The PDK used here is ASAP7 with modified .lib files: the timing, capacitance and power values were changed, while the .lef, .gds and wire RC files are unchanged. All results below are for the modified .lib, and differ from what the original PDK gives.

$ cat config.mk
export PLATFORM = asap7
export DESIGN_NAME = ov7670_capture
export DESIGN_NICKNAME = d
export VERILOG_FILES = /design/src/rtl/ov7670_pkg.sv /design/src/rtl/sync_edge_detect.sv /design/src/rtl/ov7670_capture.sv
export SDC_FILE = /design/constraint.sdc
export NUM_CORES = 1
export LEC_CHECK = 0
export ABC_CLOCK_PERIOD_IN_PS = 450
export BUFFER_PORTS_ARGS = -buffer_cell BUFx3_ASAP7_75t_R
export CAP_MARGIN = 30
export CORE_ASPECT_RATIO = 1.5
export CORE_MARGIN = 1
export CORE_UTILIZATION = 59
export CORNER = TC
export CTS_BUF_LIST = BUFx4_ASAP7_75t_R BUFx8_ASAP7_75t_R BUFx16f_ASAP7_75t_R
export DETAILED_ROUTE_END_ITERATION = 6
export PLACE_DENSITY = 0.83
export SKIP_LAST_GASP = 1
export SLEW_MARGIN = 10
export SYNTH_ARGS = -nofsm -noshare
export SYNTH_HDL_FRONTEND = slang
export SYNTH_SLANG_ARGS = --single-unit
export TC_NLDM_LIB_FILES = /design/modified/asap7sc7p5t_AO_RVT_TT_nldm_211120.lib /design/modified/asap7sc7p5t_INVBUF_RVT_TT_nldm_220122.lib /design/modified/asap7sc7p5t_OA_RVT_TT_nldm_211120.lib /design/modified/asap7sc7p5t_SIMPLE_RVT_TT_nldm_211120.lib /design/modified/asap7sc7p5t_SEQ_RVT_TT_nldm_220123.lib
$ cat constraint.sdc
# times in ps, capacitances in fF
create_clock -name clk -period 450 [get_ports clk]
set_input_delay 90 -clock clk [delete_from_list [all_inputs] [get_ports clk]]
set_output_delay 90 -clock clk [all_outputs]
set_load 5 [all_outputs]
$ cat src/rtl/ov7670_pkg.sv
// Shared defaults and FSM state type for the OV7670 capture path.
package ov7670_pkg;

  localparam int H_PIXELS_DEF = 320;
  localparam int V_LINES_DEF  = 240;
  localparam int ADDR_W_DEF   = 17;

  typedef enum logic [1:0] {
    ST_IDLE    = 2'd0,
    ST_SYNC    = 2'd1,
    ST_CAPTURE = 2'd2
  } cap_state_t;

endpackage

$ cat src/rtl/sync_edge_detect.sv
// Registers one camera sync input and flags its rising/falling edges
// against the previous registered value.
module sync_edge_detect (
  input  logic clk,
  input  logic rst,
  input  logic din,
  output logic q,
  output logic rise,
  output logic fall
);

  logic q_prev;

  always_ff @(posedge clk or posedge rst) begin
    if (rst) begin
      q      <= '0;
      q_prev <= '0;
    end else begin
      q      <= din;
      q_prev <= q;
    end
  end

  assign rise = q & ~q_prev;
  assign fall = ~q & q_prev;

endmodule

$ cat src/rtl/ov7670_capture.sv
// OV7670 RGB565 capture: assembles byte pairs into pixels and writes them
// to a linear frame buffer, tracking line/frame boundaries from href/vsync.
module ov7670_capture
  import ov7670_pkg::*;
#(
  parameter int H_PIXELS = H_PIXELS_DEF,
  parameter int V_LINES  = V_LINES_DEF,
  parameter int ADDR_W   = ADDR_W_DEF
) (
  input  logic              clk,
  input  logic              rst,
  input  logic              config_finished,
  input  logic              vsync,
  input  logic              href,
  input  logic [7:0]        d,
  output logic [ADDR_W-1:0] addr,
  output logic [15:0]       dout,
  output logic              we,
  output logic              frame_done,
  output logic              line_err,
  output logic [7:0]        frame_cnt
);

  localparam int COL_W = $clog2(H_PIXELS + 1);
  localparam int ROW_W = $clog2(V_LINES + 1);
  localparam logic [COL_W-1:0]  COL_FULL  = COL_W'(H_PIXELS);
  localparam logic [ROW_W-1:0]  ROW_LAST  = ROW_W'(V_LINES - 1);
  localparam logic [ADDR_W-1:0] LINE_STEP = ADDR_W'(H_PIXELS);

  cap_state_t state, state_nx;

  logic vsync_r, vs_rise, vs_fall;
  logic href_r, hr_rise, hr_fall;
  logic [7:0] d_r, hi_byte;
  logic phase, line_active;
  logic [COL_W-1:0] col;
  logic [ROW_W-1:0] row;
  logic [ADDR_W-1:0] line_base;
  logic start_frame, end_frame, line_end, line_start, byte_en;

  sync_edge_detect u_vsync_edge (
    .clk  (clk),
    .rst  (rst),
    .din  (vsync),
    .q    (vsync_r),
    .rise (vs_rise),
    .fall (vs_fall)
  );

  sync_edge_detect u_href_edge (
    .clk  (clk),
    .rst  (rst),
    .din  (href),
    .q    (href_r),
    .rise (hr_rise),
    .fall (hr_fall)
  );

  always_ff @(posedge clk or posedge rst) begin
    if (rst) begin
      d_r <= '0;
    end else begin
      d_r <= d;
    end
  end

  always_ff @(posedge clk or posedge rst) begin
    if (rst) begin
      state <= ST_IDLE;
    end else begin
      state <= state_nx;
    end
  end

  always_comb begin
    state_nx    = state;
    start_frame = 1'b0;
    end_frame   = 1'b0;
    line_end    = 1'b0;
    line_start  = 1'b0;
    byte_en     = 1'b0;
    if (!config_finished) begin
      state_nx = ST_IDLE;
    end else begin
      case (state)
        ST_IDLE: state_nx = ST_SYNC;
        ST_SYNC: begin
          if (vs_fall) begin
            state_nx    = ST_CAPTURE;
            start_frame = 1'b1;
          end
        end
        ST_CAPTURE: begin
          if (vs_rise) begin
            end_frame = 1'b1;
            state_nx  = ST_SYNC;
          end else if (hr_fall && line_active) begin
            line_end = 1'b1;
            if (row == ROW_LAST) begin
              end_frame = 1'b1;
              state_nx  = ST_SYNC;
            end
          // a line only counts if its href rise was seen during active video
          end else if (href_r && !vsync_r && (line_active || hr_rise)) begin
            byte_en    = 1'b1;
            line_start = hr_rise;
          end
        end
        default: state_nx = ST_IDLE;
      endcase
    end
  end

  always_ff @(posedge clk or posedge rst) begin
    if (rst) begin
      addr        <= '0;
      dout        <= '0;
      we          <= 1'b0;
      frame_done  <= 1'b0;
      line_err    <= 1'b0;
      frame_cnt   <= '0;
      hi_byte     <= '0;
      phase       <= 1'b0;
      line_active <= 1'b0;
      col         <= '0;
      row         <= '0;
      line_base   <= '0;
    end else begin
      we         <= 1'b0;
      frame_done <= end_frame;
      if (!config_finished) begin
        phase       <= 1'b0;
        line_active <= 1'b0;
        line_err    <= 1'b0;
      end
      if (start_frame) begin
        addr        <= '0;
        col         <= '0;
        row         <= '0;
        phase       <= 1'b0;
        line_base   <= '0;
        line_active <= 1'b0;
      end
      if (end_frame) begin
        frame_cnt <= frame_cnt + 8'd1;
      end
      // addr advances in the cycle after the strobe so it is stable while we=1
      if (we) begin
        addr <= addr + 1'b1;
      end
      if (line_start) begin
        line_active <= 1'b1;
      end
      if (line_end) begin
        phase       <= 1'b0;
        col         <= '0;
        row         <= row + 1'b1;
        line_base   <= line_base + LINE_STEP;
        addr        <= line_base + LINE_STEP;
        line_active <= 1'b0;
        if (col != COL_FULL || phase) begin
          line_err <= 1'b1;
        end
      end
      if (byte_en) begin
        phase <= ~phase;
        if (!phase) begin
          hi_byte <= d_r;
        end else if (col != COL_FULL) begin
          dout <= {hi_byte, d_r};
          we   <= 1'b1;
          col  <= col + 1'b1;
        end else begin
          line_err <= 1'b1;
        end
      end
    end
  end

endmodule

$ cat asap7_excerpts/config.mk
# From asap7/config.mk (excerpt)
# The design's config.mk overrides what is set with ?=.
export DONT_USE_CELLS          = *x1p*_ASAP7* *xp*_ASAP7*
export DONT_USE_CELLS          += SDF* ICG*
export PLACE_DENSITY ?= 0.60
export MIN_ROUTING_LAYER       ?= M2
export MIN_CLK_ROUTING_LAYER   ?= M4
export MAX_ROUTING_LAYER       ?= M7
$ cat asap7_excerpts/tech.lef
# From asap7/lef/asap7_tech_1x_201209.lef (excerpt)
LAYER M2
  TYPE ROUTING ;
  DIRECTION HORIZONTAL ;
  WIDTH 0.018 ;
  PITCH 0.045 0.036 ;
END M2
LAYER M3
  TYPE ROUTING ;
  DIRECTION VERTICAL ;
  PITCH 0.036 ;
  WIDTH 0.018 ;
END M3
LAYER M4
  TYPE ROUTING ;
  DIRECTION HORIZONTAL ;
  PITCH 0.048 ;
  WIDTH 0.024 ;
END M4
LAYER M5
  TYPE ROUTING ;
  DIRECTION VERTICAL ;
  PITCH 0.048 ;
  WIDTH 0.024 ;
END M5
LAYER M6
  TYPE ROUTING ;
  DIRECTION HORIZONTAL ;
  PITCH 0.064 ;
  WIDTH 0.032 ;
END M6
LAYER M7
  TYPE ROUTING ;
  DIRECTION VERTICAL ;
  PITCH 0.064 ;
  WIDTH 0.032 ;
  TYPE ROUTING ;
  DIRECTION VERTICAL ;
END M7
# From asap7/lef/asap7sc7p5t_28_R_1x_220121a.lef (excerpt)
SITE asap7sc7p5t
  CLASS CORE ;
  SIZE 0.054 BY 0.270 ;
END asap7sc7p5t
$ cat asap7_excerpts/setRC.tcl
# From asap7/setRC.tcl (excerpt)
# kohm/um and fF/um, for estimates until the routed wires are extracted.
set_layer_rc -layer M2 -resistance 4.62311E-02 -capacitance 1.84542E-01
set_layer_rc -layer M3 -resistance 3.63251E-02 -capacitance 1.53955E-01
set_layer_rc -layer M4 -resistance 2.03083E-02 -capacitance 1.89434E-01
set_layer_rc -layer M5 -resistance 1.93005E-02 -capacitance 1.71593E-01
set_layer_rc -layer M6 -resistance 1.18619E-02 -capacitance 1.76146E-01
set_layer_rc -layer M7 -resistance 1.25311E-02 -capacitance 1.47030E-01
set_wire_rc -signal -resistance 3.23151E-02 -capacitance 1.73323E-01
set_wire_rc -clock -resistance 5.13971E-02 -capacitance 1.44549E-01
$ cat asap7_excerpts/modified/cells.lib
/* modified .lib (not the original values) */
/* Excerpt of the modified library that the flow read. It holds, for a selection of cell families,
   the type with the most total area after synthesis of run 1. It also covers part of the worst
   setup path after layout of run 1. Some of that path's arcs have their delay table, with only the
   index points near the path's slews and loads. Where several tables fit an arc's edges, the
   slowest sets its delay; tables that set no delay on this path are left out. The other tables are
   samples, cut to their first index points. Units and nominal conditions, the same in each file,
   are given once. Other cells, attributes and tables are omitted. */
/* /design/modified/asap7sc7p5t_AO_RVT_TT_nldm_211120.lib (modified) */
library (asap7sc7p5t_AO_RVT_TT_nldm_211120) {
  delay_model : table_lookup;
  capacitive_load_unit (1,ff);
  leakage_power_unit : "1pW";
  time_unit : "1ps";
  voltage_unit : "1V";
  input_threshold_pct_fall : 50;
  input_threshold_pct_rise : 50;
  nom_voltage : 0.7;
  output_threshold_pct_fall : 50;
  output_threshold_pct_rise : 50;
  slew_lower_threshold_pct_fall : 10;
  slew_lower_threshold_pct_rise : 10;
  slew_upper_threshold_pct_fall : 90;
  slew_upper_threshold_pct_rise : 90;
  lu_table_template (delay_template_7x7_x1) {
    variable_1 : input_net_transition;
    variable_2 : total_output_net_capacitance;
  }
  power_lut_template (power_template_7x7_x1) {
    variable_1 : input_transition_time;
    variable_2 : total_output_net_capacitance;
  }
  cell (AO21x1_ASAP7_75t_R) {
    area : 0.08748;
    leakage_power () {
      value : 158.946;
    }
    pin (Y) {
      direction : output;
      function : "(A1 * A2) + (B)";
      timing () {
        related_pin : "A1";
        timing_sense : positive_unate;
        timing_type : combinational;
        cell_rise (delay_template_7x7_x1) {
          index_1 ("5, 10");
          index_2 ("0.72, 1.44, 2.88");
          values ( \
            "15.8188, 18.9236, 24.5654", \
            "16.8699, 19.9732, 25.6098" \
          );
        }
      }
      internal_power () {
        related_pin : "B";
        when : "(!A1 * !A2)";
        rise_power (power_template_7x7_x1) {
          index_1 ("5, 10");
          index_2 ("0.72, 1.44");
          values ( \
            "0.115222, 0.119844", \
            "0.11048, 0.11484" \
          );
        }
      }
    }
    pin (A1) {
      direction : input;
      capacitance : 0.66723;
      rise_capacitance : 0.66723;
      fall_capacitance : 0.656975;
    }
    pin (A2) {
      direction : input;
      capacitance : 0.684024;
      rise_capacitance : 0.684024;
      fall_capacitance : 0.683532;
    }
    pin (B) {
      direction : input;
      capacitance : 0.684884;
      rise_capacitance : 0.677412;
      fall_capacitance : 0.684884;
    }
  }
}
/* /design/modified/asap7sc7p5t_INVBUF_RVT_TT_nldm_220122.lib (modified) */
library (asap7sc7p5t_INVBUF_RVT_TT_nldm_211120) {
  lu_table_template (delay_template_7x7_x1) {
    variable_1 : input_net_transition;
    variable_2 : total_output_net_capacitance;
  }
  power_lut_template (power_template_7x7_x1) {
    variable_1 : input_transition_time;
    variable_2 : total_output_net_capacitance;
  }
  cell (BUFx2_ASAP7_75t_R) {
    area : 0.0729;
    leakage_power () {
      value : 208.732;
    }
    pin (Y) {
      direction : output;
      function : "A";
      timing () {
        related_pin : "A";
        timing_sense : positive_unate;
        timing_type : combinational;
        cell_rise (delay_template_7x7_x1) {
          index_1 ("5, 10, 20");
          index_2 ("1.44, 2.88");
          values ( \
            "20.2241, 24.1837", \
            "22.3471, 26.2235", \
            "26.2051, 30.1077" \
          );
        }
      }
    }
    pin (A) {
      direction : input;
      capacitance : 0.475508;
      rise_capacitance : 0.475508;
      fall_capacitance : 0.475465;
    }
  }
  cell (INVx1_ASAP7_75t_R) {
    area : 0.04374;
    leakage_power () {
      value : 41.4386;
    }
    pin (Y) {
      direction : output;
      function : "!A";
      timing () {
        related_pin : "A";
        timing_sense : negative_unate;
        timing_type : combinational;
        cell_rise (delay_template_7x7_x1) {
          index_1 ("5, 10, 20");
          index_2 ("0.72, 1.44, 2.88");
          values ( \
            "5.87108, 8.36506, 13.2392", \
            "7.39446, 9.87351, 14.716", \
            "9.85422, 12.9783, 17.9899" \
          );
        }
      }
      internal_power () {
        related_pin : "A";
        rise_power (power_template_7x7_x1) {
          index_1 ("5, 10, 20");
          index_2 ("0.72, 1.44");
          values ( \
            "0.19209, 0.197116", \
            "0.183654, 0.188396", \
            "0.180697, 0.183694" \
          );
        }
      }
    }
    pin (A) {
      direction : input;
      capacitance : 0.582732;
      rise_capacitance : 0.582732;
      fall_capacitance : 0.582468;
    }
  }
}
/* /design/modified/asap7sc7p5t_OA_RVT_TT_nldm_211120.lib (modified) */
library (asap7sc7p5t_OA_RVT_TT_nldm_211120) {
  lu_table_template (delay_template_7x7_x1) {
    variable_1 : input_net_transition;
    variable_2 : total_output_net_capacitance;
  }
  cell (OA21x2_ASAP7_75t_R) {
    area : 0.10206;
    leakage_power () {
      value : 248.951;
    }
    pin (Y) {
      direction : output;
      function : "(A1 * B) + (A2 * B)";
    }
    pin (A1) {
      direction : input;
      capacitance : 0.621246;
      rise_capacitance : 0.612802;
      fall_capacitance : 0.621246;
    }
    pin (A2) {
      direction : input;
      capacitance : 0.655078;
      rise_capacitance : 0.653995;
      fall_capacitance : 0.655078;
    }
    pin (B) {
      direction : input;
      capacitance : 0.641372;
      rise_capacitance : 0.641372;
      fall_capacitance : 0.632924;
    }
  }
  cell (OA22x2_ASAP7_75t_R) {
    area : 0.1458;
    pin (Y) {
      direction : output;
      function : "(A1 * B1) + (A1 * B2) + (A2 * B1) + (A2 * B2)";
      timing () {
        related_pin : "B2";
        timing_sense : positive_unate;
        timing_type : combinational;
        when : "(A1 * !A2 * !B1)";
        cell_fall (delay_template_7x7_x1) {
          index_1 ("5, 10, 20");
          index_2 ("2.88, 5.76");
          values ( \
            "35.6321, 42.8126", \
            "37.4444, 44.625", \
            "41.2559, 48.435" \
          );
        }
      }
    }
    pin (A1) {
      direction : input;
      capacitance : 0.612903;
      rise_capacitance : 0.605446;
      fall_capacitance : 0.612903;
    }
    pin (A2) {
      direction : input;
      capacitance : 0.656167;
      rise_capacitance : 0.656167;
      fall_capacitance : 0.65551;
    }
    pin (B1) {
      direction : input;
      capacitance : 0.56017;
      rise_capacitance : 0.560081;
      fall_capacitance : 0.56017;
    }
    pin (B2) {
      direction : input;
      capacitance : 0.621218;
      rise_capacitance : 0.621218;
      fall_capacitance : 0.613604;
    }
  }
}
/* /design/modified/asap7sc7p5t_SIMPLE_RVT_TT_nldm_211120.lib (modified) */
library (asap7sc7p5t_SIMPLE_RVT_TT_nldm_211120) {
  lu_table_template (delay_template_7x7_x1) {
    variable_1 : input_net_transition;
    variable_2 : total_output_net_capacitance;
  }
  cell (AND3x1_ASAP7_75t_R) {
    area : 0.08748;
    leakage_power () {
      value : 108.821;
    }
    pin (Y) {
      direction : output;
      function : "(A * B * C)";
      timing () {
        related_pin : "A";
        timing_sense : positive_unate;
        timing_type : combinational;
        cell_rise (delay_template_7x7_x1) {
          index_1 ("5, 10, 20");
          index_2 ("0.72, 1.44");
          values ( \
            "20.589, 24.1445", \
            "21.8071, 25.407", \
            "24.5012, 27.9976" \
          );
        }
      }
    }
    pin (A) {
      direction : input;
      capacitance : 0.518984;
      rise_capacitance : 0.51841;
      fall_capacitance : 0.518984;
    }
    pin (B) {
      direction : input;
      capacitance : 0.486653;
      rise_capacitance : 0.486653;
      fall_capacitance : 0.476169;
    }
    pin (C) {
      direction : input;
      capacitance : 0.486015;
      rise_capacitance : 0.486015;
      fall_capacitance : 0.474564;
    }
  }
  cell (NAND2x1_ASAP7_75t_R) {
    area : 0.08748;
    leakage_power () {
      value : 95.7973;
    }
    pin (Y) {
      direction : output;
      function : "(!A) + (!B)";
      timing () {
        related_pin : "A";
        timing_sense : negative_unate;
        timing_type : combinational;
        cell_rise (delay_template_7x7_x1) {
          index_1 ("5, 10");
          index_2 ("0.72, 1.44, 2.88");
          values ( \
            "11.5186, 14.8088, 21.2263", \
            "13.4227, 16.8209, 23.217" \
          );
        }
      }
    }
    pin (A) {
      direction : input;
      capacitance : 1.21793;
      rise_capacitance : 1.21793;
      fall_capacitance : 1.17338;
    }
    pin (B) {
      direction : input;
      capacitance : 1.21811;
      rise_capacitance : 1.21628;
      fall_capacitance : 1.21811;
    }
  }
  cell (NOR2x1_ASAP7_75t_R) {
    area : 0.08748;
    leakage_power () {
      value : 123.915;
    }
    pin (Y) {
      direction : output;
      function : "(!A * !B)";
      timing () {
        related_pin : "A";
        timing_sense : negative_unate;
        timing_type : combinational;
        cell_rise (delay_template_7x7_x1) {
          index_1 ("5, 10");
          index_2 ("0.72, 1.44");
          values ( \
            "10.1608, 13.2324", \
            "11.8069, 14.9027" \
          );
        }
      }
    }
    pin (A) {
      direction : input;
      capacitance : 1.1015;
      rise_capacitance : 1.06012;
      fall_capacitance : 1.1015;
    }
    pin (B) {
      direction : input;
      capacitance : 1.1189;
      rise_capacitance : 1.1189;
      fall_capacitance : 1.11618;
    }
  }
  cell (OR3x1_ASAP7_75t_R) {
    area : 0.08748;
    leakage_power () {
      value : 107.677;
    }
    pin (Y) {
      direction : output;
      function : "(A) + (B) + (C)";
    }
    pin (A) {
      direction : input;
      capacitance : 0.609254;
      rise_capacitance : 0.609254;
      fall_capacitance : 0.607094;
    }
    pin (B) {
      direction : input;
      capacitance : 0.569654;
      rise_capacitance : 0.557995;
      fall_capacitance : 0.569654;
    }
    pin (C) {
      direction : input;
      capacitance : 0.569948;
      rise_capacitance : 0.557202;
      fall_capacitance : 0.569948;
    }
  }
  cell (OR4x1_ASAP7_75t_R) {
    area : 0.10206;
    pin (Y) {
      direction : output;
      function : "(A) + (B) + (C) + (D)";
      timing () {
        related_pin : "C";
        timing_sense : positive_unate;
        timing_type : combinational;
        cell_fall (delay_template_7x7_x1) {
          index_1 ("20, 40");
          index_2 ("2.88, 5.76");
          values ( \
            "48.7241, 59.5484", \
            "52.4819, 63.2846" \
          );
        }
      }
      timing () {
        related_pin : "D";
        timing_sense : positive_unate;
        timing_type : combinational;
        cell_fall (delay_template_7x7_x1) {
          index_1 ("20, 40, 80");
          index_2 ("1.44, 2.88");
          values ( \
            "42.7555, 49.2208", \
            "46.0878, 52.5204", \
            "51.0115, 57.6991" \
          );
        }
      }
    }
    pin (A) {
      direction : input;
      capacitance : 0.61406;
      rise_capacitance : 0.61406;
      fall_capacitance : 0.610273;
    }
    pin (B) {
      direction : input;
      capacitance : 0.568411;
      rise_capacitance : 0.557306;
      fall_capacitance : 0.568411;
    }
    pin (C) {
      direction : input;
      capacitance : 0.56421;
      rise_capacitance : 0.55314;
      fall_capacitance : 0.56421;
    }
    pin (D) {
      direction : input;
      capacitance : 0.584249;
      rise_capacitance : 0.571436;
      fall_capacitance : 0.584249;
    }
  }
  cell (OR4x2_ASAP7_75t_R) {
    area : 0.11664;
    pin (Y) {
      direction : output;
      function : "(A) + (B) + (C) + (D)";
      timing () {
        related_pin : "A";
        timing_sense : positive_unate;
        timing_type : combinational;
        cell_fall (delay_template_7x7_x1) {
          index_1 ("40, 80");
          index_2 ("5.76, 11.52");
          values ( \
            "60.1033, 71.8786", \
            "70.7056, 82.5519" \
          );
        }
      }
    }
    pin (A) {
      direction : input;
      capacitance : 0.61208;
      rise_capacitance : 0.61208;
      fall_capacitance : 0.611034;
    }
    pin (B) {
      direction : input;
      capacitance : 0.568124;
      rise_capacitance : 0.556054;
      fall_capacitance : 0.568124;
    }
    pin (C) {
      direction : input;
      capacitance : 0.564774;
      rise_capacitance : 0.553053;
      fall_capacitance : 0.564774;
    }
    pin (D) {
      direction : input;
      capacitance : 0.58271;
      rise_capacitance : 0.570038;
      fall_capacitance : 0.58271;
    }
  }
  cell (TIEHIx1_ASAP7_75t_R) {
    area : 0.04374;
    leakage_power () {
      value : 1.35909;
    }
    pin (H) {
      direction : output;
      function : "1";
    }
  }
  cell (XNOR2x1_ASAP7_75t_R) {
    area : 0.17496;
    pin (Y) {
      direction : output;
      function : "(A * B) + (!A * !B)";
      timing () {
        related_pin : "B";
        timing_sense : negative_unate;
        timing_type : combinational;
        when : "!A";
        cell_rise (delay_template_7x7_x1) {
          index_1 ("10, 20, 40, 80");
          index_2 ("0.72, 1.44");
          values ( \
            "12.308, 15.4383", \
            "14.9513, 18.2956", \
            "18.7738, 22.7458", \
            "24.2315, 29.2061" \
          );
        }
      }
    }
    pin (A) {
      direction : input;
      capacitance : 1.32202;
      rise_capacitance : 1.29313;
      fall_capacitance : 1.32202;
    }
    pin (B) {
      direction : input;
      capacitance : 1.31922;
      rise_capacitance : 1.30973;
      fall_capacitance : 1.31922;
    }
  }
  cell (XNOR2x2_ASAP7_75t_R) {
    area : 0.16038;
    leakage_power () {
      value : 236.537;
    }
    pin (Y) {
      direction : output;
      function : "(A * B) + (!A * !B)";
    }
    pin (A) {
      direction : input;
      capacitance : 0.84621;
      rise_capacitance : 0.842502;
      fall_capacitance : 0.84621;
    }
    pin (B) {
      direction : input;
      capacitance : 0.818103;
      rise_capacitance : 0.818103;
      fall_capacitance : 0.72712;
    }
  }
}
/* /design/modified/asap7sc7p5t_SEQ_RVT_TT_nldm_220123.lib (modified) */
library (asap7sc7p5t_SEQ_RVT_TT_nldm_220123) {
  lu_table_template (delay_template_7x7) {
    variable_1 : input_net_transition;
    variable_2 : total_output_net_capacitance;
  }
  power_lut_template (passive_power_template_7x1) {
    variable_1 : input_transition_time;
  }
  cell (DFFASRHQNx1_ASAP7_75t_R) {
    area : 0.37908;
    leakage_power () {
      value : 481.887;
    }
    pin (QN) {
      direction : output;
      function : "IQN";
      timing () {
        related_pin : "CLK";
        timing_sense : non_unate;
        timing_type : rising_edge;
        cell_fall (delay_template_7x7) {
          index_1 ("10, 20, 40");
          index_2 ("5.76, 11.52, 23.04");
          values ( \
            "68.3708, 86.315, 118.497", \
            "71.1623, 89.108, 121.29", \
            "75.8698, 93.8282, 125.986" \
          );
        }
      }
    }
    pin (CLK) {
      direction : input;
      capacitance : 0.587882;
      rise_capacitance : 0.587882;
      fall_capacitance : 0.585592;
      internal_power () {
        when : "(!D * !RESETN * !SETN * !QN)";
        rise_power (passive_power_template_7x1) {
          index_1 ("5, 10");
          values ( \
            "0.392511, 0.388239" \
          );
        }
      }
    }
    pin (D) {
      direction : input;
      capacitance : 0.713332;
      rise_capacitance : 0.713332;
      fall_capacitance : 0.709619;
    }
    pin (RESETN) {
      direction : input;
      capacitance : 0.939533;
      rise_capacitance : 0.939533;
      fall_capacitance : 0.936401;
    }
    pin (SETN) {
      direction : input;
      capacitance : 1.3709;
      rise_capacitance : 1.36809;
      fall_capacitance : 1.3709;
    }
    ff (IQN,IQNN) {
      clear : "!SETN";
      clocked_on : "CLK";
      next_state : "!D";
      preset : "!RESETN";
    }
  }
}
# results with the modified .lib
Cells and area after synthesis of run 1, for the excerpt's cell types
{"cell": "DFFASRHQNx1", "n": 96, "total_area_um2": 36.392}
{"cell": "AO21x1", "n": 42, "total_area_um2": 3.674}
{"cell": "INVx1", "n": 75, "total_area_um2": 3.280}
{"cell": "NAND2x1", "n": 29, "total_area_um2": 2.537}
{"cell": "OA21x2", "n": 24, "total_area_um2": 2.449}
{"cell": "AND3x1", "n": 22, "total_area_um2": 1.925}
{"cell": "XNOR2x2", "n": 11, "total_area_um2": 1.764}
{"cell": "NOR2x1", "n": 18, "total_area_um2": 1.575}
{"cell": "OR3x1", "n": 17, "total_area_um2": 1.487}
{"cell": "BUFx2", "n": 15, "total_area_um2": 1.094}
{"cell": "OR4x1", "n": 10, "total_area_um2": 1.021}
{"cell": "XNOR2x1", "n": 1, "total_area_um2": 0.175}
{"cell": "OA22x2", "n": 1, "total_area_um2": 0.146}
{"cell": "OR4x2", "n": 1, "total_area_um2": 0.117}
{"cell": "TIEHIx1", "n": 1, "total_area_um2": 0.044}
{"cell": "types not in the excerpt (20)", "n": 92, "total_area_um2": 10.600}
{"cell": "all cells", "n": 455, "total_area_um2": 68.278}

Slew, load and delay along the final worst setup path of run 1
With extracted wires. A load is pins plus wire; the timer also models wire resistance, so a delay can differ from the table's value at that load.
{"block": "layout_path_start", "kind": "flip-flop to flip-flop", "launch_clock_arrival_ps": 80.4}
{"cell": "DFFASRHQNx1", "arc": "CLK to QN", "edge_in_out": "rise to fall", "input_wire_delay_ps": 0.0, "input_slew_ps": 37.9, "output_load_fF": 6.00, "arc_delay_ps": 75.7}
{"cell": "OR4x2", "arc": "A to Y", "edge_in_out": "fall to fall", "input_wire_delay_ps": 0.9, "input_slew_ps": 49.7, "output_load_fF": 6.04, "arc_delay_ps": 62.8}
{"cell": "OR4x1", "arc": "D to Y", "edge_in_out": "fall to fall", "input_wire_delay_ps": 1.2, "input_slew_ps": 34.5, "output_load_fF": 1.53, "arc_delay_ps": 45.5}
{"cell": "OA22x2", "arc": "B2 to Y", "edge_in_out": "fall to fall", "input_wire_delay_ps": 0.2, "input_slew_ps": 19.7, "output_load_fF": 3.30, "arc_delay_ps": 42.0}
{"cell": "OR4x1", "arc": "C to Y", "edge_in_out": "fall to fall", "input_wire_delay_ps": 0.4, "input_slew_ps": 22.5, "output_load_fF": 3.48, "arc_delay_ps": 51.2}
{"cell": "OR3x1", "arc": "C to Y", "edge_in_out": "fall to fall", "input_wire_delay_ps": 0.5, "input_slew_ps": 33.5, "output_load_fF": 2.07, "arc_delay_ps": 38.9}
{"cell": "XNOR2x1", "arc": "B to Y", "edge_in_out": "fall to rise", "input_wire_delay_ps": 0.4, "input_slew_ps": 21.5, "output_load_fF": 0.83, "arc_delay_ps": 15.7}
{"block": "layout_capture", "arrival_time_ps": 416.1, "required_time_ps": 516.2, "slack_ps": 100.1}

# results with the modified .lib
==> metrics.md, run 1 <==
| Metric | Value |
|---|---|
| Share of cells above drive strength 1 | 22.9% |
| RSZ-0062 raised after global routing | no |
| DP HPWL | about 900 µm |
| Internal power | ~360 µW |
| Min Hold Slack | about 5.7 ps |
| Worst vdd ir | approximately 2200 µV |
| Pin count of the biggest net entering global routing | 55 |
| Period utilization | between 70 and 80% |
| Pwr Total | 512 µW |
| CTS Hold Bufs | 0 |
| Setup Buffers After CTS | 0 |
| TritonRoute pass-1 iters | 4 |
| Starting DRT DRC Count | around 110 |
| Crit-path max FO | 6 |
| Vias in the first global route | about 4300 |
| Die Wd | approximately 11 µm |
| DIE HEIGHT | about 15 µm |
| Vias after detailed routing | around 4700 |
| Slew @ Worst Pin | between 150 and 200 ps |
| Drt wl/cell | ~1.7 µm |
| Synth Cell Area | 68.3 µm² |
| Dominant synthesized flop cell | DFFASRHQNx1 |
| Buffers on Ports | between 50 and 60 |
| Min Tclk post-route | ~350 ps |
| Clock transition time at the flip-flop clock pins of the worst setup and hold paths | a little over 40 ps |
| Peak Freq | ~2900 MHz |
| Clk_skew | slightly above 7 ps |
| Global-route wire length before repair | 2010 µm |
| Crit-path max cell delay | 76 ps |
| Max Slew Vio Count | 0 |
| Final Hold Viols | 0 |
| Worst path cell trace | OR4x2, OR4x1, OA22x2, OR4x1, OR3x1, XNOR2x1 |
| CP top delay family | simple AND/OR/NAND/NOR gates |
| Final ANT Viol Nets | 0 |
| Root Driver | BUFx4 |
| Io pins | 57 |
| Total gr overflow | 0 |
| Async set or reset register ratio after synthesis | 100% |
| Leak | 84.4 nW |
| Reg power frac | between 50% and 60% |
| Worst Hold Class | in2reg |
| Full die area | between 150 and 200 µm² |
| DR DRC count | 0 |
| Run status | finished, final reports clean |
| Total CTS buffers | 9 |
| CP Capture Type | register |
| Element type at the critical path start | register |
| Synthesis-stage register bit count | 96 |
| Slew Limit Headroom | around 48% |
| CTS tree | built |
| Site Rows | 48 |
| Adder-cell share of the synthesized area | 0% |
| Area share of and/or/nand/nor cells after synthesis | 16.7% |
| Synthesized instance count | around 460 |
| P per Cell Area | 6300 mW/mm² |
| Wirelength, routed | roughly 1200 µm |
| Largest family of logic cells by synthesized area | compound AO/OA/AOI/OAI gates |
| Area Overhead vs Synth | 19.2% |
| Non-Filler Instances | 704 |
| Max-Cap Viols | 0 |
| Worst path bufs/invs | 0 |
| Worst path slowest cell | DFFASRHQNx1 |
| Number of nets in the layout | a little over 600 |
| Total GRT Usage | around a tenth |
| Gates resized, CTS repair | 0 |
| Initial Utilization | between 60% and 70% |
| Compound-Gate Fraction of Synth Area | about a fifth |
| Core ar. | 113 µm² |
| CP dominant cell by count | OR4x1 |
| Sw Pwr | about 160 µW |
| Max H-tree Level | 3 |
| Area share of xor/xnor cells in the synthesized design | between 3 and 4% |
| Synth Warn # | 1 |
| Ant. Diodes | 0 |
| Routability congestion estimate | 0.546 |
| Setup TNS | 0 ps |
| Clk pwr share | 32.3% |
| Number of library cell types mapped by synthesis | 35 |
| Combinational share of power | around an eighth |
| Kind of critical path | reg2reg |
| CTS sink count | 96 |
| Clock Latency Late Sink | roughly 80 ps |
| DR vias/cell | between 6 and 7 |
| Final Setup Violations | 0 |
| Critical Path RT | between 500 and 600 ps |
| Switching part of the total | 30.6% |
| Sequential fraction of the synthesis area | between 50% and 60% |
| Inst Count DP | 687 |
| Synthesized area per cell | about 0.15 µm² |
| CTS Buffer Depth | 2 |
| CP Data Arrival Time | approximately 420 ps |
-- cells by family (layout without fill, tap and decap cells) --
kind of cell	count (synthesis)	count (layout)
buffers and inverters	96	154
AO/OA/AOI/OAI	125	125
XOR/XNOR	13	13
AND/OR/NAND/NOR	124	124
flip-flops	96	96
other	1	96
-- final cells by class --
type	count	area [µm²]
Sequential cell	96	36.4
Fill cell	563	32.0
Multi-Input combinational cell	262	26.9
Timing Repair Buffer	63	5.86
Tie cell	96	4.20
Inverter	75	3.31
Tap cell	96	2.80
Clock inverter	7	1.06
Clock buffer	9	0.919
-- flip-flops by register name, indices dropped and copies added (netlist names) --
name and cells:
hi_byte 8, u_href_edge.q 1, frame_done 1, phase 1
col 9, line_base 11, addr 17, we 1
u_vsync_edge.q 1, frame_cnt 8, dout 16, line_active 1
u_vsync_edge.q_prev 1, line_err 1, row 8, u_href_edge.q_prev 1
d_r 8, state 2
-- metal layers --
metal / vias to the layer above / GRT usage (%) / routed length (µm)
M5: 0 / 2.67 / 27
M7: - / 0 / 0
M1: 1722 / - / -
M6: 0 / 0 / 0
M2: 2621 / 20.7 / 398
M3: 329 / 20.6 / 668
M4: 39 / 2.59 / 122
-- stage by stage --
stage                     utilization (%)  instance area, µm²  setup slack [ps]
after global routing                 71.8                81.4              93.2
after CTS                            71.5                81.1               101
after global placement               69.8                79.1              96.4
after floorplan                         -                72.4              79.8
final                                71.8                81.4               100
after detailed placement             69.8                79.1              92.5
-- power by group through the flow --
stage	sequential [mW]	clock [mW]	combinational, mW
floorplan	0.284	0	0.0611
global placement	0.289	0	0.0641
detailed placement	0.289	0	0.0651
CTS	0.280	0.167	0.0654
global route	0.281	0.174	0.0694
finish	0.280	0.166	0.0667
-- cell usage after synthesis, drive strengths merged, types with 2 or more instances --
master      n  share of area [%]
NOR2       18                2.3
DFFASRHQN  96                 53
AND2       12                1.5
INV        75                4.8
OR3        17                2.2
AND4        2               0.30
XNOR2      12                2.8
AO32       16                2.7
OA21       24                3.6
AND5        2               0.34
AO21       42                5.4
OAI21      18                3.1
OA211       3               0.51
OAI22       3               0.64
AND3       22                2.8
OR4        11                1.7
NOR3        3               0.70
OR5         2               0.34
AOI21      13                2.2
OR2         6               0.77
BUF        21                2.5
NAND2      29                3.7
-- placed cells by master, fill, tap and decap left out, types with 3 or more instances in the layout --
master / n
AOI21x1: 13
BUFx3: 60
OR2x2: 6
AO32x1: 16
OR3x1: 17
XNOR2x2: 11
NOR3x1: 3
OAI21x1: 18
NAND2x1: 29
BUFx4: 9
OA211x2: 3
NOR2x1: 18
OAI22x1: 3
OR4x1: 10
INVx1: 75
AND2x2: 12
DFFASRHQNx1: 96
AND3x1: 22
AO21x1: 42
OA21x2: 24
TIEHIx1: 96
-- worst paths after layout --
| check | start | end | slack (ps) | cells after the start |
|---|---|---|---|---|
| worst max-delay path | row[0] | frame_cnt[7] | 100 | 6 |
| worst min-delay path | d[1] | d_r[1] | 6 | 1 |
| worst max register to register | row[0] | frame_cnt[7] | 100 | 6 |
| worst min register to register | hi_byte[5] | hi_byte[5] | 51 | 1 |
| max in group asynchronous | rst | line_base[7] | 292 | 4 |
| min in group asynchronous | rst | addr[3] | 19 | 2 |
Note: power is estimated with default switching activity, not from simulation.
==> inputs of run 2 (changes only) <==
--- a/config.mk
+++ b/config.mk
@@ -5,7 +5,7 @@
 export SDC_FILE = /design/constraint.sdc
 export NUM_CORES = 1
 export LEC_CHECK = 0
-export ABC_CLOCK_PERIOD_IN_PS = 450
+export ABC_CLOCK_PERIOD_IN_PS = 331
 export BUFFER_PORTS_ARGS = -buffer_cell BUFx3_ASAP7_75t_R
 export CAP_MARGIN = 30
 export CORE_ASPECT_RATIO = 1.5
==> constraint.sdc (replaced) <==
# times in ps, capacitances in fF
create_clock -name clk -period 331 [get_ports clk]
set_input_delay 66.2 -clock clk [delete_from_list [all_inputs] [get_ports clk]]
set_output_delay 66.2 -clock clk [all_outputs]
set_load 5 [all_outputs]
# results with the modified .lib
==> run 2 against run 1 <==
Against the previous run: combinational power increased by 50%; utilization increased by 1.9 points; largest cell class unchanged; largest power group unchanged; non-clock buffer count increased by 30.
==> metrics.md, run 2 (synthesis results as in run 1) <==
| Metric | Value |
|---|---|
| Element type at the critical path start | register |
| Setup Buffers After CTS | 0 (unchanged) |
| Max H-tree Level | 3 (unchanged) |
| Pin count of the biggest net entering global routing | 45 (-18%) |
| Clock transition time at the flip-flop clock pins of the worst setup and hold paths | 39 ps (-2 ps) |
| Vias in the first global route | 4501 (+4.1%) |
| Critical Path RT | 394 ps (-122 ps) |
| Setup TNS | 0 ps (unchanged) |
| Number of nets in the layout | 646 (+4.9%) |
| Min Tclk post-route | 315 ps (-34.9 ps) |
| Wirelength, routed | 1230 µm (+0.90%) |
| Register area | 36.4 µm² (unchanged) |
| CP dominant cell by count | OR4x1 |
| DR vias/cell | 6.43 (-3.9%) |
| Max reg flops | 17 (unchanged) |
| Worst path bufs/invs | 0 (unchanged) |
| CP Data Arrival Time | 378 ps (-38 ps) |
| Routability congestion estimate | 0.562 (+2.9%) |
| CP top delay family | simple AND/OR/NAND/NOR gates |
| DP Worst Slack | 15.3 ps (-77.2 ps) |
| Cell depth of the worst setup path | 6 (unchanged) |
| Slew @ Worst Pin | 140 ps (-27.4 ps) |
| Global-route wire length before repair | 2030 µm (+1.2%) |
| Final Setup Violations | 0 (unchanged) |
| Gates resized, CTS repair | 0 (unchanged) |
| TritonRoute pass-1 iters | 3 (-1) |
| Crit-path max FO | 4 (-2) |
| Worst vdd ir | 3330 µV (+51%) |
| Root Driver | BUFx4 |
| DR DRC count | 0 (unchanged) |
| CTS Buffer Depth | 2 (unchanged) |
| M4 GRT Util | 2.67% (+0.076 points) |
| Starting DRT DRC Count | 110 (+1.9%) |
| RSZ-0062 raised after global routing | no |
| Internal power | 484 µW (+36%) |
| Clock Latency Late Sink | 79 ps (-3 ps) |
| Buffers on Ports | 56 (unchanged) |
| DIE HEIGHT | 15.2 µm (unchanged) |
| CTS sink count | 96 (unchanged) |
| Fill cell count | 582 (+3.4%) |
| Ant. Diodes | 0 (unchanged) |
| Period utilization | 95.2% (+17 points) |
| Worst path cell trace | OR4x2, OR4x1, OA22x2, OR4x1, OR3x1, XNOR2x1 |
| DP HPWL | 935 µm (+4.4%) |
| Sw Pwr | 205 µW (+31%) |
| Drt wl/cell | 1.67 µm (-3.2%) |
| R2r worst-path depth | 6 (unchanged) |
| Combinational share of power | 14.6% (+1.6 points) |
| M2 Use GR | 20.1% (-0.55 points) |
| Max Slew Vio Count | 0 (unchanged) |
| Clk_skew | 5.67 ps (-1.37 ps) |
| Min Hold Slack | 5.81 ps (+0.136 ps) |
| CTS tree | built |
| Biggest register | addr |
| Area Overhead vs Synth | 22.4% |
| Full die area | 164 µm² (unchanged) |
| Hold Crit Depth | 2 (+1) |
| P per Cell Area | 8250 mW/mm² (+31%) |
| Reg power frac | 54.8% (about the same) |
| Initial Utilization | 60.2% (unchanged) |
| Most frequent cells in the layout | DFFASRHQNx1 (96), TIEHIx1 (96), INVx1 (75) |
| Slew Limit Headroom | 56.1% (+8.6 points) |
| Kind of critical path | reg2reg |
| Pwr Total | 689 µW (+34%) |
| Worst Hold Class | in2reg |
| Run status | finished, final reports clean |
| Total gr overflow | 0 (unchanged) |
| Largest regs | addr (17), dout (16), line_base (11) |
| CP Capture Type | register |
| Max-Cap Viols | 0 (unchanged) |
| Core ar. | 113 µm² (unchanged) |
| Leak | 92.4 nW (+9.4%) |
| Final ANT Viol Nets | 0 (unchanged) |
| Setup slack after layout | 16.0 ps (-84.1 ps) |
| Final Hold Viols | 0 (unchanged) |
| Multi-input gate area | 26.9 µm² (unchanged) |
| Io pins | 57 (unchanged) |
| Crit-path max cell delay | 58 ps (-18 ps) |
| M3 Use GR | 21.1% (+0.47 points) |
| Share of cells above drive strength 1 | 26.5% (+3.6 points) |
| Clk pwr share | 30.6% (-1.7 points) |
| Worst path slowest cell | DFFASRHQNx1 |
| Total CTS buffers | 9 (unchanged) |
| Site Rows | 48 (unchanged) |
| Total GRT Usage | 9.59% (+0.041 points) |
| Die Wd | 10.8 µm (unchanged) |
| Peak Freq | 3170 MHz (+11%) |
| Vias after detailed routing | 4718 (+0.15%) |
| Switching part of the total | 29.7% (-0.83 points) |
| Gr busiest metal | M3 |
run 2: cell types whose count changed in the layout (fill, tap and decap cells not counted), sizes merged:
cell	previous run	this run
CKINVDC	2	0
BUF	72	102
INV	80	82
run 2: metrics by stage:
stage / instances / area (µm²) / utilization, %
6_report: 734 / 83.5 / 73.7
5_1_grt: 734 / 83.5 / 73.7
4_1_cts: 734 / 83.5 / 73.7
3_5_place_dp: 708 / 81.3 / 71.7
3_3_place_gp: 708 / 81.3 / 71.7
2_1_floorplan: 550 / 72.4 / -
run 2: final cells by class:
cell class,count,area share [%]
flip-flops and latches,96,43.6
tie cells,96,5.03
repair buffers,93,10.2
multi-input cells,262,32.1
inverters,75,3.96
clock buffers,9,1.10
well taps,96,3.35
clock inverters,7,0.663
run 2: worst reg2reg max path: cells and delay by family, from the launching register on:
kind	cells	stage delay (ps)
xor+xnor	1	16
simple gates	4	183
compound gates	1	43
flops	1	58
run 2: worst paths after layout:
kind | from | endpoint | slack [ps]
max in group asynchronous | rst | d_r[6] | 213
min in group asynchronous | rst | d_r[2] | 15
setup reg to reg | row[1] | frame_cnt[7] | 16
hold / removal | d[2] | d_r[2] | 6
setup / recovery | row[1] | frame_cnt[7] | 16
hold reg to reg | u_href_edge.q | u_href_edge.q_prev | 46
run 2: layer usage:
metal  up-vias  wire length [µm]
M7           -                 0
M6           0                 0
M5           0                36
M4          42               107
M3         271               678
M2        2624               404
M1        1781                 -
run 2: repair_timing:
item	in CTS	in global routing
setup endpoints to repair	0	0
hold buffers	10	0
hold endpoints to repair	10	0
run 2: power by group through the flow:
| stage | Clock, mW | Sequential [mW] | Combinational [mW] |
|---|---|---|---|
| finish | 0.211 | 0.378 | 0.100 |
| global route | 0.222 | 0.379 | 0.105 |
| CTS | 0.213 | 0.378 | 0.100 |
| detailed placement | 0 | 0.390 | 0.0977 |
| global placement | 0 | 0.390 | 0.0965 |
| floorplan | 0 | 0.385 | 0.0830 |
==> inputs of run 3 (changes only) <==
--- a/config.mk
+++ b/config.mk
@@ -15,6 +15,7 @@
 export CTS_BUF_LIST = BUFx4_ASAP7_75t_R BUFx8_ASAP7_75t_R BUFx16f_ASAP7_75t_R
 export DETAILED_ROUTE_END_ITERATION = 6
 export PLACE_DENSITY = 0.83
+export REMOVE_ABC_BUFFERS = 1
 export SKIP_LAST_GASP = 1
 export SLEW_MARGIN = 10
 export SYNTH_ARGS = -nofsm -noshare
# results with the modified .lib
==> run 3 against run 2 <==
Against the previous run: sequential power about the same; die area unchanged; final area up 0.33%; power up 0.92%; critical path depth unchanged; clock power about the same; utilization up 0.24 points; final cell count up 0.54%; critical endpoint unchanged.
==> metrics.md, run 3 (synthesis results as in run 1) <==
| Metric | Value |
|---|---|
| Share of cells above drive strength 1 | 26.9% (+0.46 points) |
| Post-Layout Inst Area | 83.8 µm² (+0.33%) |
| Total GRT Usage | 10.2% (+0.63 points) |
| Leak | 91.8 nW (-0.63%) |
| Clock Latency Late Sink | 80 ps (about the same) |
| Max-Cap Viols | 0 (unchanged) |
| Ant. Diodes | 0 (unchanged) |
| Critical Path RT | 395 ps (about the same) |
| Final ANT Viol Nets | 0 (unchanged) |
| Worst vdd ir | 2850 µV (-14%) |
| CP Capture Type | register |
| Worst path slowest cell | DFFASRHQNx1 |
| Number of nets in the layout | 650 (+0.62%) |
| Slew @ Worst Pin | 133 ps (-7.48 ps) |
| Routability congestion estimate | 0.552 (-1.8%) |
| Max H-tree Level | 3 (unchanged) |
| Clock transition time at the flip-flop clock pins of the worst setup and hold paths | 39 ps (about the same) |
| DR DRC count | 0 (unchanged) |
| Buffers on Ports | 56 (unchanged) |
| Full die area | 164 µm² (unchanged) |
| Vias after detailed routing | 4805 (+1.8%) |
| Kind of critical path | reg2reg |
| CTS Buffer Depth | 2 (unchanged) |
| Global-route wire length before repair | 2150 µm (+5.8%) |
| Worst path cell trace | OR4x2, OR4x1, OA22x2, OR4x1, OR3x1, XNOR2x1 |
| Crit-path max cell delay | 57 ps (about the same) |
| Peak Freq | 3210 MHz (+1.3%) |
| M3 wire length | 742 µm (+9.4%) |
| Element type at the critical path start | register |
| DP HPWL | 998 µm (+6.7%) |
| Biggest register | addr |
| Die Wd | 10.8 µm (unchanged) |
| M4 Wirelength | 111 µm (+3.7%) |
| Area after DPL | 81.4 µm² (about the same) |
| Total gr overflow | 0 (unchanged) |
| Top routing layer used | M5 |
| Period utilization | 94.0% (-1.2 points) |
| CTS tree | built |
| CP top delay family | simple AND/OR/NAND/NOR gates |
| Switching part of the total | 30.0% (+0.23 points) |
| Most frequent cells in the layout | DFFASRHQNx1 (96), TIEHIx1 (96), BUFx3 (83) |
| Internal power | 487 µW (+0.59%) |
| Combinational share of power | 15.2% (+0.6 points) |
| TritonRoute pass-1 iters | 4 (+1) |
| DR vias/cell | 6.51 (+1.3%) |
| Wl on M2 | 405 µm (+0.25%) |
| Max reg flops | 17 (unchanged) |
| Pin count of the biggest net entering global routing | 38 (-16%) |
| P per Cell Area | 8290 mW/mm² (+0.59%) |
| Sw Pwr | 208 µW (+1.7%) |
| Reg power frac | 54.2% (-0.6 points) |
| Final Hold Viols | 0 (unchanged) |
| Clk_skew | 5.70 ps (+0.0213 ps) |
| Starting DRT DRC Count | 126 (+15%) |
| Slew Limit Headroom | 58.5% (+2.3 points) |
| Run status | finished, final reports clean |
| Drt wl/cell | 1.76 µm (+5.2%) |
| RSZ-0062 raised after global routing | no |
| Wirelength, routed | 1300 µm (+5.8%) |
| Area Overhead vs Synth | 22.8% |
| Gates resized, CTS repair | 0 (unchanged) |
| Vias in the first global route | 4622 (+2.7%) |
| Setup TNS | 0 ps (unchanged) |
| Setup Buffers After CTS | 0 (unchanged) |
| Largest regs | addr (17), dout (16), line_base (11) |
| CP Data Arrival Time | 375 ps (-3 ps) |
| Worst path bufs/invs | 0 (unchanged) |
| Min Tclk post-route | 311 ps (-3.91 ps) |
| Max Slew Vio Count | 0 (unchanged) |
| CTS Hold Bufs | 10 (unchanged) |
| Core ar. | 113 µm² (unchanged) |
| Io pins | 57 (unchanged) |
| CP dominant cell by count | OR4x1 |
| Clk pwr share | 30.6% (about the same) |
| Site Rows | 48 (unchanged) |
| CTS sink count | 96 (unchanged) |
| Worst Hold Class | in2async |
| Root Driver | BUFx4 |
| Initial Utilization | 60.2% (unchanged) |
| Final Setup Violations | 0 (unchanged) |
| Total CTS buffers | 9 (unchanged) |
| Crit-path max FO | 4 (unchanged) |
| DIE HEIGHT | 15.2 µm (unchanged) |
[run 3: final cells by class]
| cell class | count | area [µm²] |
|---|---|---|
| flip-flops and latches | 96 | 36.4 |
| fillers | 597 | 29.6 |
| multi-input cells | 262 | 26.9 |
| repair buffers | 97 | 8.57 |
| tie cells | 96 | 4.20 |
| inverters | 75 | 3.31 |
| well taps | 96 | 2.80 |
| clock buffers | 9 | 0.919 |
| clock inverters | 7 | 0.773 |
[run 3: metrics by stage]
step	utilization [%]	hold WS, ps	setup slack [ps]	power [mW]	instances
floorplan	-	45.5	-54.3	0.464	529
global placement	71.8	49.7	24.7	0.490	712
detailed placement	71.8	50.1	19.5	0.491	712
CTS	73.9	4.80	21.2	0.696	738
global route	73.9	0.795	10.8	0.712	738
finish	73.9	3.77	20.0	0.695	738
[run 3: power groups by stage]
stage	clock network, mW	logic, mW	registers (mW)
5_1_grt	0.224	0.110	0.378
3_5_place_dp	0	0.102	0.389
2_1_floorplan	0	0.0726	0.391
6_report	0.213	0.106	0.377
4_1_cts	0.214	0.105	0.377
3_3_place_gp	0	0.101	0.388
[run 3: worst register-to-register path, stage by stage (launching register included)]
cell	delay [ps]
DFFASRHQNx1	57
OR4x2	48
OR4x1	43
OA22x2	43
OR4x1	51
OR3x1	38
XNOR2x1	16
[run 3: final timing paths]
kind                               startpoint                  to  slack (ps)  cells after the start
max in group asynchronous                 rst        frame_cnt[6]         215                      3
worst min-delay path                      rst            dout[15]           4                      2
worst max-delay path                   row[1]        frame_cnt[7]          20                      6
worst min register to register  u_href_edge.q  u_href_edge.q_prev          50                      1
worst max register to register         row[1]        frame_cnt[7]          20                      6
min in group clk                         d[1]              d_r[1]           5                      2
[run 3: layer usage]
layer  global-route usage, %  vias up
M7                         0        -
M6                         0        0
M5                      3.03        0
M4                      2.64       45
M3                      23.2      281
M2                      20.6     2689
M1                         -     1790
